The PDK used here is ASAP7 with modified .lib files: the timing, capacitance and power values were changed, while the .lef, .gds and wire RC files are unchanged. All results below are for the modified .lib, and differ from what the original PDK gives.

### src/rtl/morse_key_ctrl.sv
// Morse key decoder: times key presses/releases in tick units, assembles up to
// four elements and hands out a letter index with a valid/ready handshake.
module morse_key_ctrl #(
    parameter int unsigned DASH_MIN   = 2,
    parameter int unsigned LETTER_GAP = 3
) (
    input  logic       clk_i,
    input  logic       rst_i,
    input  logic       key_i,
    input  logic       tick_i,
    input  logic       letter_ready_i,
    output logic [4:0] letter_o,
    output logic       letter_valid_o,
    output logic       error_o,
    output logic       overrun_o,
    output logic       busy_o
);

    localparam int unsigned CNT_W = 4;
    localparam int unsigned BUF_W = 4;
    localparam int unsigned ELC_W = 3;
    localparam int unsigned LET_W = 5;

    localparam logic [CNT_W-1:0] CNT_MAX    = CNT_W'(15);
    localparam logic [CNT_W-1:0] DASH_MIN_C = CNT_W'(DASH_MIN);
    localparam logic [CNT_W-1:0] GAP_C      = CNT_W'(LETTER_GAP);
    localparam logic [ELC_W-1:0] ELC_FULL   = ELC_W'(4);

    typedef enum logic [1:0] {
        IDLE  = 2'd0,
        MARK  = 2'd1,
        SPACE = 2'd2
    } state_e;

    state_e             state_q, state_d;
    logic               key_meta_q, key_s_q;
    logic [CNT_W-1:0]   cnt_q, cnt_d;
    logic [BUF_W-1:0]   buf_q, buf_d;
    logic [ELC_W-1:0]   elc_q, elc_d;
    logic               inv_q, inv_d;
    logic [LET_W-1:0]   letter_q, letter_d;
    logic               valid_q, valid_d;
    logic               err_q, err_d;
    logic               ovr_q, ovr_d;
    logic               busy_q, busy_d;
    logic [LET_W:0]     dec_c;

    // Pattern lookup: buffer holds elements oldest-first in the low elc bits,
    // 1 = dash. Result bit LET_W flags a legal code.
    function automatic logic [LET_W:0] decode(input logic [ELC_W-1:0] n,
                                              input logic [BUF_W-1:0] p);
        logic [LET_W:0] r;
        r = '0;
        case ({n, p})
            7'b001_0000: r = {1'b1, 5'd4};   // E
            7'b001_0001: r = {1'b1, 5'd19};  // T
            7'b010_0001: r = {1'b1, 5'd0};   // A
            7'b010_0000: r = {1'b1, 5'd8};   // I
            7'b010_0011: r = {1'b1, 5'd12};  // M
            7'b010_0010: r = {1'b1, 5'd13};  // N
            7'b011_0100: r = {1'b1, 5'd3};   // D
            7'b011_0110: r = {1'b1, 5'd6};   // G
            7'b011_0101: r = {1'b1, 5'd10};  // K
            7'b011_0111: r = {1'b1, 5'd14};  // O
            7'b011_0010: r = {1'b1, 5'd17};  // R
            7'b011_0000: r = {1'b1, 5'd18};  // S
            7'b011_0001: r = {1'b1, 5'd20};  // U
            7'b011_0011: r = {1'b1, 5'd22};  // W
            7'b100_1000: r = {1'b1, 5'd1};   // B
            7'b100_1010: r = {1'b1, 5'd2};   // C
            7'b100_0010: r = {1'b1, 5'd5};   // F
            7'b100_0000: r = {1'b1, 5'd7};   // H
            7'b100_0111: r = {1'b1, 5'd9};   // J
            7'b100_0100: r = {1'b1, 5'd11};  // L
            7'b100_0110: r = {1'b1, 5'd15};  // P
            7'b100_1101: r = {1'b1, 5'd16};  // Q
            7'b100_0001: r = {1'b1, 5'd21};  // V
            7'b100_1001: r = {1'b1, 5'd23};  // X
            7'b100_1011: r = {1'b1, 5'd24};  // Y
            7'b100_1100: r = {1'b1, 5'd25};  // Z
            default:     r = '0;
        endcase
        return r;
    endfunction

    always_comb begin
        state_d  = state_q;
        cnt_d    = cnt_q;
        buf_d    = buf_q;
        elc_d    = elc_q;
        inv_d    = inv_q;
        letter_d = letter_q;
        valid_d  = valid_q;
        err_d    = 1'b0;
        ovr_d    = 1'b0;
        dec_c    = decode(elc_q, buf_q);

        if (valid_q && letter_ready_i) begin
            valid_d = 1'b0;
        end

        case (state_q)
            IDLE: begin
                if (key_s_q) begin
                    state_d = MARK;
                    cnt_d   = '0;
                    buf_d   = '0;
                    elc_d   = '0;
                    inv_d   = 1'b0;
                end
            end
            MARK: begin
                // Release classifies the element; a tick on this cycle is ignored.
                if (!key_s_q) begin
                    state_d = SPACE;
                    cnt_d   = '0;
                    if (elc_q == ELC_FULL) begin
                        inv_d = 1'b1;
                    end else begin
                        buf_d = {buf_q[BUF_W-2:0], (cnt_q >= DASH_MIN_C)};
                        elc_d = elc_q + ELC_W'(1);
                    end
                end else if (tick_i && (cnt_q != CNT_MAX)) begin
                    cnt_d = cnt_q + CNT_W'(1);
                end
            end
            SPACE: begin
                // Letter end wins over a simultaneous press.
                if (cnt_q >= GAP_C) begin
                    state_d = IDLE;
                    cnt_d   = '0;
                    if (inv_q || !dec_c[LET_W]) begin
                        err_d = 1'b1;
                    end else if (valid_q) begin
                        ovr_d = 1'b1;
                    end else begin
                        letter_d = dec_c[LET_W-1:0];
                        valid_d  = 1'b1;
                    end
                end else if (key_s_q) begin
                    state_d = MARK;
                    cnt_d   = '0;
                end else if (tick_i && (cnt_q != CNT_MAX)) begin
                    cnt_d = cnt_q + CNT_W'(1);
                end
            end
            default: begin
                state_d = IDLE;
                cnt_d   = '0;
            end
        endcase

        busy_d = (state_d != IDLE);
    end

    always_ff @(posedge clk_i or posedge rst_i) begin
        if (rst_i) begin
            state_q    <= IDLE;
            key_meta_q <= 1'b0;
            key_s_q    <= 1'b0;
            cnt_q      <= '0;
            buf_q      <= '0;
            elc_q      <= '0;
            inv_q      <= 1'b0;
            letter_q   <= '0;
            valid_q    <= 1'b0;
            err_q      <= 1'b0;
            ovr_q      <= 1'b0;
            busy_q     <= 1'b0;
        end else begin
            state_q    <= state_d;
            key_meta_q <= key_i;
            key_s_q    <= key_meta_q;
            cnt_q      <= cnt_d;
            buf_q      <= buf_d;
            elc_q      <= elc_d;
            inv_q      <= inv_d;
            letter_q   <= letter_d;
            valid_q    <= valid_d;
            err_q      <= err_d;
            ovr_q      <= ovr_d;
            busy_q     <= busy_d;
        end
    end

    assign letter_o       = letter_q;
    assign letter_valid_o = valid_q;
    assign error_o        = err_q;
    assign overrun_o      = ovr_q;
    assign busy_o         = busy_q;

endmodule

### config.mk
export PLATFORM = asap7
export DESIGN_NAME = morse_key_ctrl
export DESIGN_NICKNAME = d
export VERILOG_FILES = /design/src/rtl/morse_key_ctrl.sv
export SDC_FILE = /design/constraint.sdc
export NUM_CORES = 1
export LEC_CHECK = 0
export BC_NLDM_LIB_FILES = /design/modified/asap7sc7p5t_AO_RVT_FF_nldm_211120.lib /design/modified/asap7sc7p5t_INVBUF_RVT_FF_nldm_220122.lib /design/modified/asap7sc7p5t_OA_RVT_FF_nldm_211120.lib /design/modified/asap7sc7p5t_SIMPLE_RVT_FF_nldm_211120.lib /design/modified/asap7sc7p5t_SEQ_RVT_FF_nldm_220123.lib
export BUFFER_PORTS_ARGS = -buffer_cell BUFx2_ASAP7_75t_R
export CORE_MARGIN = 1.2
export CORE_UTILIZATION = 25
export CORNER = BC
export DETAILED_ROUTE_END_ITERATION = 10
export GPL_TIMING_DRIVEN = 0
export HOLD_SLACK_MARGIN = 8.0
export PLACE_DENSITY_LB_ADDON = 0.2
export SLEW_MARGIN = 20
export SYNTH_ARGS = -nofsm -noshare
export SYNTH_HDL_FRONTEND = slang
export SYNTH_SLANG_ARGS = --single-unit
### constraint.sdc
# times in ps, capacitances in fF
create_clock -name clk_i -period 180 [get_ports clk_i]
set_input_delay 0 -clock clk_i [delete_from_list [all_inputs] [get_ports clk_i]]
set_output_delay 0 -clock clk_i [all_outputs]
set_load 1 [all_outputs]
### asap7_excerpts/config.mk
# Some lines of asap7/config.mk
# The design's config.mk overrides what is set with ?=.
export DONT_USE_CELLS          = *x1p*_ASAP7* *xp*_ASAP7*
export DONT_USE_CELLS          += SDF* ICG*
export MIN_ROUTING_LAYER       ?= M2
export MIN_CLK_ROUTING_LAYER   ?= M4
export MAX_ROUTING_LAYER       ?= M7
### asap7_excerpts/tech.lef
# Some lines of asap7/lef/asap7_tech_1x_201209.lef
LAYER M2
  TYPE ROUTING ;
  DIRECTION HORIZONTAL ;
  WIDTH 0.018 ;
  PITCH 0.045 0.036 ;
END M2
LAYER M3
  TYPE ROUTING ;
  DIRECTION VERTICAL ;
  PITCH 0.036 ;
  WIDTH 0.018 ;
END M3
LAYER M4
  TYPE ROUTING ;
  DIRECTION HORIZONTAL ;
  PITCH 0.048 ;
  WIDTH 0.024 ;
END M4
LAYER M5
  TYPE ROUTING ;
  DIRECTION VERTICAL ;
  PITCH 0.048 ;
  WIDTH 0.024 ;
END M5
LAYER M6
  TYPE ROUTING ;
  DIRECTION HORIZONTAL ;
  PITCH 0.064 ;
  WIDTH 0.032 ;
END M6
LAYER M7
  TYPE ROUTING ;
  DIRECTION VERTICAL ;
  PITCH 0.064 ;
  WIDTH 0.032 ;
  TYPE ROUTING ;
  DIRECTION VERTICAL ;
END M7
# Some lines of asap7/lef/asap7sc7p5t_28_R_1x_220121a.lef
SITE asap7sc7p5t
  CLASS CORE ;
  SIZE 0.054 BY 0.270 ;
END asap7sc7p5t
### asap7_excerpts/setRC.tcl
# Some lines of asap7/setRC.tcl
# Resistance in kohm and capacitance in fF, per um of wire. Final timing uses extracted values instead.
set_layer_rc -layer M2 -resistance 4.62311E-02 -capacitance 1.84542E-01
set_layer_rc -layer M3 -resistance 3.63251E-02 -capacitance 1.53955E-01
set_layer_rc -layer M4 -resistance 2.03083E-02 -capacitance 1.89434E-01
set_layer_rc -layer M5 -resistance 1.93005E-02 -capacitance 1.71593E-01
set_layer_rc -layer M6 -resistance 1.18619E-02 -capacitance 1.76146E-01
set_layer_rc -layer M7 -resistance 1.25311E-02 -capacitance 1.47030E-01
set_wire_rc -signal -resistance 3.23151E-02 -capacitance 1.73323E-01
set_wire_rc -clock -resistance 5.13971E-02 -capacitance 1.44549E-01
### asap7_excerpts/modified/cells.lib
/* modified .lib (not the original values) */
/* An excerpt, not the whole library; the values are the modified ones that the flow read. It holds,
   for a selection of cell families, the type with the most instances after synthesis (run 1). It
   also covers part of the worst setup path after synthesis (run 1). Delay tables are given for some
   arcs of that path, cut to the rows and columns near its slews and loads. Of an arc's conditions,
   only those that set its delay on the path are kept. Further tables are examples, with their first
   few index points only. Units and nominal conditions, the same in each file, are given once.
   Everything else is left out. */
/* /design/modified/asap7sc7p5t_AO_RVT_FF_nldm_211120.lib (modified) */
library (asap7sc7p5t_AO_RVT_FF_nldm_211120) {
  delay_model : table_lookup;
  capacitive_load_unit (1,ff);
  leakage_power_unit : "1pW";
  time_unit : "1ps";
  voltage_unit : "1V";
  nom_voltage : 0.77;
  lu_table_template (delay_template_7x7_x1) {
    variable_1 : input_net_transition;
    variable_2 : total_output_net_capacitance;
  }
  power_lut_template (power_template_7x7_x1) {
    variable_1 : input_transition_time;
    variable_2 : total_output_net_capacitance;
  }
  cell (AO21x1_ASAP7_75t_R) {
    area : 0.08748;
    leakage_power () {
      value : 83.6554;
    }
    pin (Y) {
      direction : output;
      function : "(A1 * A2) + (B)";
      internal_power () {
        related_pin : "B";
        when : "(!A1 * !A2)";
        rise_power (power_template_7x7_x1) {
          index_1 ("5, 10, 20");
          index_2 ("0.72, 1.44, 2.88");
          values ( \
            "0.115844, 0.121293, 0.12602", \
            "0.110281, 0.114766, 0.119658", \
            "0.107024, 0.111089, 0.116256" \
          );
        }
      }
    }
    pin (A1) {
      direction : input;
      capacitance : 0.713009;
    }
    pin (A2) {
      direction : input;
      capacitance : 0.729299;
    }
    pin (B) {
      direction : input;
      capacitance : 0.729632;
    }
  }
  cell (AO221x2_ASAP7_75t_R) {
    area : 0.16038;
    pin (Y) {
      direction : output;
      function : "(A1 * A2) + (B1 * B2) + (C)";
      timing () {
        related_pin : "A1";
        timing_sense : positive_unate;
        timing_type : combinational;
        when : "(A2 * !B1 * !B2 * !C)";
        cell_rise (delay_template_7x7_x1) {
          index_1 ("5, 10, 20");
          index_2 ("5.76, 11.52");
          values ( \
            "24.3074, 30.7284", \
            "25.3348, 31.7748", \
            "27.5793, 34.0143" \
          );
        }
      }
    }
    pin (A1) {
      direction : input;
      capacitance : 0.602536;
    }
    pin (A2) {
      direction : input;
      capacitance : 0.562843;
    }
    pin (B1) {
      direction : input;
      capacitance : 0.656223;
    }
    pin (B2) {
      direction : input;
      capacitance : 0.617701;
    }
    pin (C) {
      direction : input;
      capacitance : 0.614098;
    }
  }
}
/* /design/modified/asap7sc7p5t_INVBUF_RVT_FF_nldm_220122.lib (modified) */
library (asap7sc7p5t_INVBUF_RVT_FF_nldm_211120) {
  lu_table_template (delay_template_7x7_x1) {
    variable_1 : input_net_transition;
    variable_2 : total_output_net_capacitance;
  }
  cell (BUFx2_ASAP7_75t_R) {
    area : 0.0729;
    leakage_power () {
      value : 100.025;
    }
    pin (Y) {
      direction : output;
      function : "A";
      timing () {
        related_pin : "A";
        timing_sense : positive_unate;
        timing_type : combinational;
        cell_rise (delay_template_7x7_x1) {
          index_1 ("5, 10");
          index_2 ("1.44, 2.88, 5.76");
          values ( \
            "7.05815, 8.33019, 10.5858", \
            "7.90625, 9.17505, 11.432" \
          );
        }
      }
    }
    pin (A) {
      direction : input;
      capacitance : 0.646287;
    }
  }
  cell (INVx1_ASAP7_75t_R) {
    area : 0.04374;
    leakage_power () {
      value : 33.5947;
    }
    pin (Y) {
      direction : output;
      function : "!A";
      timing () {
        related_pin : "A";
        timing_sense : negative_unate;
        timing_type : combinational;
        cell_rise (delay_template_7x7_x1) {
          index_1 ("20, 40");
          index_2 ("1.44, 2.88");
          values ( \
            "7.04831, 9.80532", \
            "9.38558, 13.0788" \
          );
        }
      }
    }
    pin (A) {
      direction : input;
      capacitance : 0.560647;
    }
  }
}
/* /design/modified/asap7sc7p5t_OA_RVT_FF_nldm_211120.lib (modified) */
library (asap7sc7p5t_OA_RVT_FF_nldm_211120) {
  lu_table_template (delay_template_7x7_x1) {
    variable_1 : input_net_transition;
    variable_2 : total_output_net_capacitance;
  }
  cell (OA21x2_ASAP7_75t_R) {
    area : 0.10206;
    leakage_power () {
      value : 132.6;
    }
    pin (Y) {
      direction : output;
      function : "(A1 * B) + (A2 * B)";
      timing () {
        related_pin : "A1";
        timing_sense : positive_unate;
        timing_type : combinational;
        cell_rise (delay_template_7x7_x1) {
          index_1 ("5, 10");
          index_2 ("1.44, 2.88, 5.76");
          values ( \
            "9.78366, 11.3666, 14.0782", \
            "10.6979, 12.2812, 14.9906" \
          );
        }
      }
    }
    pin (A1) {
      direction : input;
      capacitance : 0.735845;
    }
    pin (A2) {
      direction : input;
      capacitance : 0.771703;
    }
    pin (B) {
      direction : input;
      capacitance : 0.757222;
    }
  }
}
/* /design/modified/asap7sc7p5t_SIMPLE_RVT_FF_nldm_211120.lib (modified) */
library (asap7sc7p5t_SIMPLE_RVT_FF_nldm_250407) {
  lu_table_template (delay_template_7x7) {
    variable_1 : input_net_transition;
    variable_2 : total_output_net_capacitance;
  }
  power_lut_template (power_template_7x7) {
    variable_1 : input_transition_time;
    variable_2 : total_output_net_capacitance;
  }
  cell (AND2x4_ASAP7_75t_R) {
    area : 0.1458;
    pin (Y) {
      direction : output;
      function : "(A * B)";
      timing () {
        related_pin : "B";
        timing_sense : positive_unate;
        timing_type : combinational;
        cell_rise (delay_template_7x7) {
          index_1 ("10, 20, 40");
          index_2 ("2.88, 5.76");
          values ( \
            "12.25, 14.2187", \
            "14.2868, 16.2671", \
            "16.9341, 18.9421" \
          );
        }
      }
    }
    pin (A) {
      direction : input;
      capacitance : 1.10572;
    }
    pin (B) {
      direction : input;
      capacitance : 1.06555;
    }
  }
  cell (AND3x1_ASAP7_75t_R) {
    area : 0.08748;
    cell_leakage_power : 70.2857;
    leakage_power () {
      value : 70.2857;
    }
    pin (Y) {
      direction : output;
      function : "(A * B * C)";
      internal_power () {
        related_pin : "C";
        rise_power (power_template_7x7) {
          index_1 ("5, 10");
          index_2 ("0.72, 1.44, 2.88");
          values ( \
            "0.351261, 0.3608, 0.372311", \
            "0.340904, 0.35034, 0.361887" \
          );
        }
      }
    }
    pin (A) {
      direction : input;
      capacitance : 0.640256;
    }
    pin (B) {
      direction : input;
      capacitance : 0.600198;
    }
    pin (C) {
      direction : input;
      capacitance : 0.632509;
    }
  }
  cell (AND3x2_ASAP7_75t_R) {
    area : 0.10206;
    pin (Y) {
      direction : output;
      function : "(A * B * C)";
      timing () {
        related_pin : "C";
        timing_sense : positive_unate;
        timing_type : combinational;
        cell_rise (delay_template_7x7) {
          index_1 ("5, 10, 20");
          index_2 ("1.44, 2.88");
          values ( \
            "16.479, 18.795", \
            "17.0296, 19.3423", \
            "18.0389, 20.3528" \
          );
        }
      }
    }
    pin (A) {
      direction : input;
      capacitance : 0.641043;
    }
    pin (B) {
      direction : input;
      capacitance : 0.600088;
    }
    pin (C) {
      direction : input;
      capacitance : 0.632608;
    }
  }
  cell (AND4x1_ASAP7_75t_R) {
    area : 0.10206;
    pin (Y) {
      direction : output;
      function : "(A * B * C * D)";
      timing () {
        related_pin : "A";
        timing_sense : positive_unate;
        timing_type : combinational;
        cell_rise (delay_template_7x7) {
          index_1 ("5, 10, 20");
          index_2 ("0.72, 1.44, 2.88");
          values ( \
            "15.0371, 17.3165, 21.1428", \
            "15.9516, 18.23, 22.0467", \
            "17.9986, 20.2667, 24.0719" \
          );
        }
      }
    }
    pin (A) {
      direction : input;
      capacitance : 0.644438;
    }
    pin (B) {
      direction : input;
      capacitance : 0.601582;
    }
    pin (C) {
      direction : input;
      capacitance : 0.599869;
    }
    pin (D) {
      direction : input;
      capacitance : 0.617455;
    }
  }
  cell (NAND2x1_ASAP7_75t_R) {
    area : 0.08748;
    cell_leakage_power : 45.2741;
    leakage_power () {
      value : 45.2741;
    }
    pin (Y) {
      direction : output;
      function : "(!A) + (!B)";
      timing () {
        related_pin : "A";
        timing_sense : negative_unate;
        timing_type : combinational;
        cell_rise (delay_template_7x7) {
          index_1 ("5, 10");
          index_2 ("0.72, 1.44");
          values ( \
            "6.1264, 7.70819", \
            "7.42124, 9.01248" \
          );
        }
      }
    }
    pin (A) {
      direction : input;
      capacitance : 1.19767;
    }
    pin (B) {
      direction : input;
      capacitance : 1.19941;
    }
  }
  cell (NOR2x1_ASAP7_75t_R) {
    area : 0.08748;
    cell_leakage_power : 33.0285;
    leakage_power () {
      value : 33.0285;
    }
    pin (Y) {
      direction : output;
      function : "(!A * !B)";
      timing () {
        related_pin : "A";
        timing_sense : negative_unate;
        timing_type : combinational;
        cell_rise (delay_template_7x7) {
          index_1 ("5, 10");
          index_2 ("0.72, 1.44, 2.88");
          values ( \
            "4.87375, 6.23068, 8.88466", \
            "5.74918, 7.14942, 9.81667" \
          );
        }
      }
    }
    pin (A) {
      direction : input;
      capacitance : 1.10033;
    }
    pin (B) {
      direction : input;
      capacitance : 1.11523;
    }
  }
  cell (OR3x1_ASAP7_75t_R) {
    area : 0.08748;
    cell_leakage_power : 50.9647;
    leakage_power () {
      value : 50.9647;
    }
    pin (Y) {
      direction : output;
      function : "(A) + (B) + (C)";
      timing () {
        related_pin : "A";
        timing_sense : positive_unate;
        timing_type : combinational;
        cell_rise (delay_template_7x7) {
          index_1 ("5, 10");
          index_2 ("0.72, 1.44");
          values ( \
            "6.19103, 7.48098", \
            "7.06316, 8.35475" \
          );
        }
      }
    }
    pin (A) {
      direction : input;
      capacitance : 0.679843;
    }
    pin (B) {
      direction : input;
      capacitance : 0.637714;
    }
    pin (C) {
      direction : input;
      capacitance : 0.672119;
    }
  }
  cell (TIEHIx1_ASAP7_75t_R) {
    area : 0.04374;
    cell_leakage_power : 1.1416;
    leakage_power () {
      value : 1.1416;
    }
    pin (H) {
      direction : output;
      function : "1";
    }
  }
  cell (XNOR2x2_ASAP7_75t_R) {
    area : 0.16038;
    cell_leakage_power : 104.968;
    leakage_power () {
      value : 104.968;
    }
    pin (Y) {
      direction : output;
      function : "(A * B) + (!A * !B)";
      timing () {
        related_pin : "A";
        timing_sense : non_unate;
        timing_type : combinational;
        cell_rise (delay_template_7x7) {
          index_1 ("5, 10");
          index_2 ("1.44, 2.88, 5.76");
          values ( \
            "11.4044, 12.6515, 14.8904", \
            "12.0399, 13.2899, 15.5266" \
          );
        }
      }
    }
    pin (A) {
      direction : input;
      capacitance : 0.941549;
    }
    pin (B) {
      direction : input;
      capacitance : 0.882476;
    }
  }
}
/* /design/modified/asap7sc7p5t_SEQ_RVT_FF_nldm_220123.lib (modified) */
library (asap7sc7p5t_SEQ_RVT_FF_nldm_220123) {
  lu_table_template (delay_template_7x7) {
    variable_1 : input_net_transition;
    variable_2 : total_output_net_capacitance;
  }
  power_lut_template (passive_power_template_7x1) {
    variable_1 : input_transition_time;
  }
  cell (DFFASRHQNx1_ASAP7_75t_R) {
    area : 0.37908;
    leakage_power () {
      value : 226.898;
    }
    pin (QN) {
      direction : output;
      function : "IQN";
      timing () {
        related_pin : "CLK";
        timing_sense : non_unate;
        timing_type : rising_edge;
        cell_fall (delay_template_7x7) {
          index_1 ("5, 10");
          index_2 ("2.88, 5.76");
          values ( \
            "42.0809, 50.7509", \
            "43.465, 52.1324" \
          );
        }
      }
    }
    pin (CLK) {
      direction : input;
      capacitance : 0.442774;
      internal_power () {
        when : "(!D * !RESETN * !SETN * !QN)";
        rise_power (passive_power_template_7x1) {
          index_1 ("5, 10");
          values ( \
            "0.317775, 0.313177" \
          );
        }
      }
    }
    pin (D) {
      direction : input;
      capacitance : 0.548618;
    }
    pin (RESETN) {
      direction : input;
      capacitance : 0.70656;
    }
    pin (SETN) {
      direction : input;
      capacitance : 1.02472;
    }
    ff (IQN,IQNN) {
      clear : "!SETN";
      clocked_on : "CLK";
      next_state : "!D";
      preset : "!RESETN";
    }
  }
}
# results with the modified .lib
-- The excerpt's cells in the synthesized netlist (run 1)
- cells by type (cell ; count ; total area (sq um)):
    DFFASRHQNx1 ; 25 ; 9.477
    INVx1 ; 25 ; 1.094
    AO21x1 ; 20 ; 1.750
    AND3x1 ; 15 ; 1.312
    OA21x2 ; 11 ; 1.123
    OR3x1 ; 10 ; 0.875
    NOR2x1 ; 7 ; 0.612
    BUFx2 ; 7 ; 0.510
    AND4x1 ; 6 ; 0.612
    NAND2x1 ; 6 ; 0.525
    XNOR2x2 ; 2 ; 0.321
    AO221x2 ; 1 ; 0.160
    AND2x4 ; 1 ; 0.146
    AND3x2 ; 1 ; 0.102
    TIEHIx1 ; 1 ; 0.044
    other types (12) ; 41 ; 4.680
    total ; 179 ; 23.343

-- Cell delays on the worst setup path before layout (run 1)
No wires, ideal clock.
- path type: reg-to-reg
- clock arrival at the launching flip-flop: 0.0 ps
- arc by arc (cell ; arc ; edge in and out ; input transition (ps) ; fanout ; load (fF) ; arc delay (ps) ; arrival at the output (ps)):
    DFFASRHQNx1 ; CLK->QN ; rise->fall ; 0.0 ; 9 ; 5.54 ; 48.7 ; 48.7
    INVx1 ; A->Y ; fall->rise ; 35.5 ; 4 ; 2.47 ; 11.4 ; 60.1
    AND4x1 ; A->Y ; rise->rise ; 14.1 ; 2 ; 1.13 ; 18.1 ; 78.2
    AO221x2 ; A1->Y ; rise->rise ; 10.2 ; 7 ; 6.96 ; 26.7 ; 104.9
    AND2x4 ; B->Y ; rise->rise ; 20.7 ; 2 ; 1.75 ; 13.6 ; 118.5
    AND3x2 ; C->Y ; rise->rise ; 5.5 ; 1 ; 0.55 ; 15.1 ; 133.6
- arrival time: 133.6 ps
- required time: 166.8 ps
- slack: 33.2 ps

# results with the modified .lib
==> results of run 1 <==
sequential cells by signal (all words and copies together), names as in the netlist:
| signal | count |
|---|---|
| overrun_o | 1 |
| error_o | 1 |
| letter_valid_o | 1 |
| cnt_q | 4 |
| letter_o | 5 |
| buf_q | 4 |
| state_q | 2 |
| inv_q | 1 |
| key_s_q | 1 |
| key_meta_q | 1 |
| elc_q | 3 |
| busy_o | 1 |
repair_timing:
| action | CTS | global route |
|---|---|---|
| setup buffers | 0 | 0 |
| hold buffers | 21 | 0 |
| hold endpoints to repair | 29 | 0 |
cells by family after synthesis:
kind of cell | count (synthesis) | share of synthesized area (%)
DFF | 25 | 40.6
xor gates and xnor gates | 4 | 2.75
and+or+nand+nor | 62 | 24.9
AOI/OAI and AO/OA | 52 | 23.1
buffers and inverters | 35 | 8.49
other | 1 | 0.187
power groups by stage:
stage,sequential [mW],clock [mW],combinational [mW]
global route,0.198,0.111,0.286
detailed placement,0.200,0,0.260
global placement,0.200,0,0.260
finish,0.196,0.102,0.272
CTS,0.196,0.106,0.273
floorplan,0.198,0,0.221
worst reg2reg max path, stage by stage, from the launching register on:
cell and delay (ps):
DFFASRHQNx1 57, INVx1 14, AND4x1 20, AO221x2 28, AND2x4 15, AND3x2 15
metal layers:
metal,part of all wire [%],wire length (microns)
M7,0,0
M6,0,0
M5,1.8,8
M4,6.4,28
M3,49,213
M2,43,188
final cells by class:
type / instances / area, sq um
plain buffers: 10 / 0.889
clock buffers: 4 / 0.335
fillers: 462 / 61.6
inverters: 25 / 1.09
multi-input cells: 118 / 11.8
flip-flops and latches: 25 / 9.48
well taps: 70 / 2.04
tie cells: 25 / 1.09
repair buffers: 34 / 2.48
layout by cell type, fill, tap and decap left out, types with 3 or more instances in the layout:
cell type	synthesis	routed
AO21x1	20	20
OA21x2	11	11
AO32x1	3	3
NAND2x1	6	6
AND4x1	6	6
BUFx2	7	44
NOR2x1	7	7
DFFASRHQNx1	25	25
OA211x2	7	7
OAI21x1	8	8
AND3x1	15	15
AND2x2	10	10
OR3x1	10	10
TIEHIx1	1	25
INVx1	25	25
how the worst max path moves through the flow:
stage | endpoint | slack [ps] | cells after the start
after floorplan | overrun_o | 33 | 5
after global placement | overrun_o | 22 | 5
after detailed placement | overrun_o | 24 | 5
after CTS | overrun_o | 22 | 5
after global routing | overrun_o | 16 | 5
final | overrun_o | 21 | 5
through the flow:
| step | util [%] | instance area, sq um | cells | worst slack [ps] |
|---|---|---|---|---|
| 6_report | 32.2 | 29.2 | 311 | 21.5 |
| 5_1_grt | 32.2 | 29.2 | 311 | 16.2 |
| 4_1_cts | 32.2 | 29.2 | 311 | 21.6 |
| 3_5_place_dp | 30.1 | 27.4 | 286 | 23.8 |
| 3_3_place_gp | 30.1 | 27.4 | 286 | 22.4 |
| 2_1_floorplan | - | 24.4 | 203 | 33.2 |
==> impl_metrics.tcl, run 1 <==
set metrics [dict create \
    grt_usage_pct 3.76 \
    root_buffer "BUFx2" \
    cp.buffers_inverters 1 \
    pwr-share-comb_pct 47.7 \
    r2r_cells 5 \
    rrSetupSlack_ps 21 \
    setup_tns_ps 0 \
    cpMaxStageDelayCell "DFFASRHQNx1" \
    drt-total-wl_microns 438 \
    die_y_microns 12.1 \
    num_rows 35 \
    clockBufferDepth 2 \
    path_delay_family "flip-flops" \
    ys_seq_area_share_pct 40.6 \
    ctsHtreeMaxLevel 1 \
    top_usage_layer "M2" \
    synth_cells 179 \
    portBuffers 13 \
    synthTopCellsByArea "DFFASRHQNx1, AO21x1, AND3x1" \
    setup_viol 0 \
    grt_pass1_vias 1612 \
    dp_hpwl_microns 324 \
    globalplace.congestion 0.559 \
    p_switching_mw 0.217 \
    start_util_pct 25.7 \
    maxSlewHeadroom_pct 84.8 \
    rsz0062_at_grt "false" \
    io_pins 14 \
    yosys_warnings 1 \
    critPathMaxStageDelay_ps 57 \
    worstMarginPinSlew_ps 48.8 \
    seqPwrFrac_pct 34.4 \
    ys_ff_latch 25 \
    vias_per_cell 5.64 \
    ant_nets 0 \
    drt_iter0_markers 37 \
    area_growth_pct 25.3 \
    synth_common_cells "DFFASRHQNx1, INVx1, AO21x1" \
    nNetsFinal 247 \
    path_max_fanout 9 \
    worstPathArrival_ps 169 \
    power_density_nw_per_um2 19500 \
    grt_pass1_wl_microns 735 \
    cts_sinks 25 \
    clock.fmax_ghz 6.31 \
    rr_startpoint "elc_q[2]" \
    status "complete, no violations" \
    clockPowerShare_pct 17.9 \
    hp-start "key_i" \
    cts_tree "built" \
    hold_end "key_meta_q" \
    min_period_over_period_pct 88.1 \
    finalHoldViolations 0 \
    critPathKind "flop to flop" \
    grtUsagem4_pct 1.11 \
    total_power_mw 0.569 \
    min_period_ps 159 \
    synth_area_leader_cell "DFFASRHQNx1" \
    cts_buffers 3 \
    worstPathRequired_ps 191 \
    max-vdd-ir-drop_uv 3350 \
    wire_per_inst_microns 1.41 \
    cts_resized 0 \
    clk_latency_ps 21 \
    syn_area_sq_um 23.3 \
    worstReg2RegEnd "overrun_o" \
    dr_total_vias 1755 \
    grt_max_degree 26 \
    holdWs_ps 10.1 \
    sw_frac_of_total_pct 38.1 \
    final-max-slew-violation-count 0 \
    m3_usage_pct 7.43 \
    worst_clock_skew_ps 2.69 \
    grt.m2_usage_pct 8.70 \
    diodes 0 \
    end_kind "flop" \
    clk_pin_slew_ps 18 \
    drcViolationCount 0 \
    max_cap_violations 0 \
    syn_area_per_cell_sq_um 0.130 \
    core-area_sq_um 90.8 \
    firstDrtPassIters 4 \
    start_kind "flop" \
    synth_ff_type "DFFASRHQNx1" \
    p_int_mw 0.352 \
    crit_chain "INVx1 -> AND4x1 -> AO221x2 -> AND2x4 -> AND3x2" \
    hp-class "input port to flop" \
    yosysTopAreaCellShare_pct 40.6 \
    chipWidth_microns 12.1 \
    synth_cell_types 27 \
    overflow 0 \
    die-area_sq_um 145 \
    p_leak_nw 16.4 \
    holdPathStages 7 \
    crit_start "elc_q[2]" \
    drive_gt1_share_pct 35.7 \
    async_flop_share_pct 100 \
]
Power figures use the tool's default switching activity.
==> run 2: changes to the inputs <==
ABC_AREA = 1   (was default)
# results with the modified .lib
==> impl_metrics.tcl, run 2 <==
set metrics [dict create \
    status "complete, no violations" \
    yosysTopAreaCellShare_pct 38.1 \
    cp_common_cell "NAND2x2" \
    cp.buffers_inverters 2 \
    start_util_pct 25.9 \
    area_growth_pct 24.3 \
    clk_latency_ps 21 \
    overflow 0 \
    synth_cell_types 29 \
    grt_usage_pct 3.67 \
    cts_buffers 3 \
    start_kind "flop" \
    async_flop_share_pct 100 \
    power_density_nw_per_um2 18200 \
    nNetsFinal 259 \
    cpMaxStageDelayCell "DFFASRHQNx1" \
    grt_pass1_vias 1626 \
    die_y_microns 12.4 \
    crit_start "state_q[0]" \
    wl_m3_microns 210 \
    rr_startpoint "state_q[0]" \
    pwr-share-comb_pct 50.1 \
    layout_commonest_cell "BUFx2" \
    portBuffers 13 \
    drcViolationCount 0 \
    critPathMaxStageDelay_ps 57 \
    p_int_mw 0.298 \
    ys_seq_area_share_pct 38.1 \
    min_period_over_period_pct 90.3 \
    worst_clock_skew_ps 2.61 \
    synth_compound_area_share_pct 26.7 \
    largest_reg_flops 5 \
    drt_iter0_markers 30 \
    synth_comb_area_leader "compound AO/OA/AOI/OAI gates" \
    grt_pass1_wl_microns 731 \
    wl_m4_microns 23 \
    clock.fmax_ghz 6.15 \
    critPathKind "flop to flop" \
    worstMarginPinSlew_ps 49.4 \
    ctsHtreeMaxLevel 1 \
    synth-simple-area-share_pct 24.5 \
    sw_frac_of_total_pct 47.0 \
    clk_pin_slew_ps 18 \
    synth_ff_type "DFFASRHQNx1" \
    path_max_fanout 8 \
    p_switching_mw 0.265 \
    clockPowerShare_pct 18.6 \
    vias_per_cell 5.36 \
    cts_tree "built" \
    max_cap_violations 0 \
    rsz0062_at_grt "false" \
    maxSlewHeadroom_pct 84.6 \
    cts_sinks 25 \
    finalHoldViolations 0 \
    globalplace.congestion 0.549 \
    chipWidth_microns 12.4 \
    root_buffer "BUFx2" \
    hp-class "input port to flop" \
    drt-total-wl_microns 445 \
    synth_common_cells "INVx1, DFFASRHQNx1, NOR2x1" \
    syn_area_sq_um 24.9 \
    worstPathRequired_ps 188 \
    diodes 0 \
    synth_xor_area_share_pct 0.645 \
    utilization_pct 32.2 \
    dp_hpwl_microns 327 \
    synth_cells 190 \
    ys_ff_latch 25 \
    hp-start "key_i" \
    io_pins 14 \
    synth_adder_area_share_pct 0 \
    clockBufferDepth 2 \
    p_leak_nw 15.5 \
    synth_area_leader_cell "DFFASRHQNx1" \
    dr_total_vias 1742 \
    firstDrtPassIters 3 \
    num_rows 36 \
    end_kind "flop" \
    yosys_warnings 1 \
    fillerInstances 473 \
    worstPathArrival_ps 171 \
    wl_m2_microns 198 \
    path_delay_family "simple AND/OR/NAND/NOR gates" \
    drive_gt1_share_pct 30.4 \
    seqPwrFrac_pct 31.3 \
    syn_area_per_cell_sq_um 0.131 \
    final-max-slew-violation-count 0 \
    max-vdd-ir-drop_uv 4510 \
    wire_per_inst_microns 1.37 \
    setup_viol 0 \
    core-area_sq_um 96.1 \
    postCtsSetupBuffers 0 \
    ant_nets 0 \
    final_cell_mix "BUFx2, INVx1, DFFASRHQNx1, TIEHIx1, NOR2x1" \
    min_period_ps 163 \
    post-synth-top-count-cell "INVx1" \
    synthTopCellsByArea "DFFASRHQNx1, OAI21x1, NOR2x1" \
    die-area_sq_um 153 \
    setup_tns_ps 0 \
    grt_max_degree 22 \
    crit_chain "INVx5 -> NOR2x2 -> NAND2x2 -> NAND2x2 -> NOR2x1 -> INVx2 -> NOR2x2 -> NAND2x2 -> AOI21x1" \
]
==> run 2: power groups by stage <==
stage | logic [mW] | registers (mW) | clock network (mW)
after CTS | 0.284 | 0.176 | 0.108
final | 0.282 | 0.176 | 0.104
after floorplan | 0.245 | 0.178 | 0
after detailed placement | 0.272 | 0.180 | 0
after global placement | 0.271 | 0.180 | 0
after global routing | 0.296 | 0.177 | 0.113
==> run 2: metal layers <==
metal  up-vias  global-route usage (%)  part of all wire (%)
M1         706                       -                     -
M2         974                    8.51                    44
M3          52                    7.21                    47
M4          10                   0.786                   5.2
M5           0                    1.43                   2.9
M6           0                       0                     0
M7           -                       0                     0
==> run 2: logic make-up (layout without fill, tap and decap cells) <==
logic type	after synthesis	after routing
DFF	25	25
other	1	25
buffers and inverters	45	84
xor gates and xnor gates	1	1
AOI/OAI and AO/OA	59	59
and+or+nand+nor	59	59
==> run 2: layout make-up <==
class	instances	area [sq um]	share of cell area, %
inverter	39	1.98	6.42
clock buffer	4	0.335	1.09
timing repair buffer	35	2.55	8.26
buffer	6	0.467	1.51
sequential	25	9.48	30.7
multi-input combinational	119	12.9	41.7
tie	25	1.09	3.54
tap	72	2.10	6.80
==> run 2: path summary, 6_finish.rpt <==
path	to	slack (ps)	cells past startpoint
setup / recovery	elc_q[0]	17	9
hold / removal	key_meta_q	10	7
setup reg to reg	elc_q[0]	17	9
hold reg to reg	key_s_q	26	1
max in group asynchronous	elc_q[2]	137	9
min in group asynchronous	elc_q[0]	12	8
==> run 2: metrics by stage <==
stage | worst slack (ps) | total power [mW] | hold WS [ps] | instances | area (sq um)
global placement | 22.3 | 0.451 | -2.97 | 299 | 29.0
detailed placement | 21.6 | 0.452 | -2.91 | 299 | 29.0
CTS | 17.8 | 0.568 | 8.82 | 325 | 30.9
global route | 11.5 | 0.587 | 9.16 | 325 | 30.9
floorplan | 33.3 | 0.423 | -8.97 | 214 | 25.9
finish | 17.4 | 0.562 | 9.92 | 325 | 30.9
==> run 2: what timing repair did <==
action,4_1_cts,5_1_grt
resized for setup,0,0
hold buffers,22,0
hold endpoints to repair,30,0
==> run 2: worst register-to-register path: cells and delay by family (launching register included) <==
family | cells | stage delay, ps
DFF | 1 | 57
buffers and inverters | 2 | 13
AOI/OAI and AO/OA | 1 | 10
and+or+nand+nor | 6 | 70
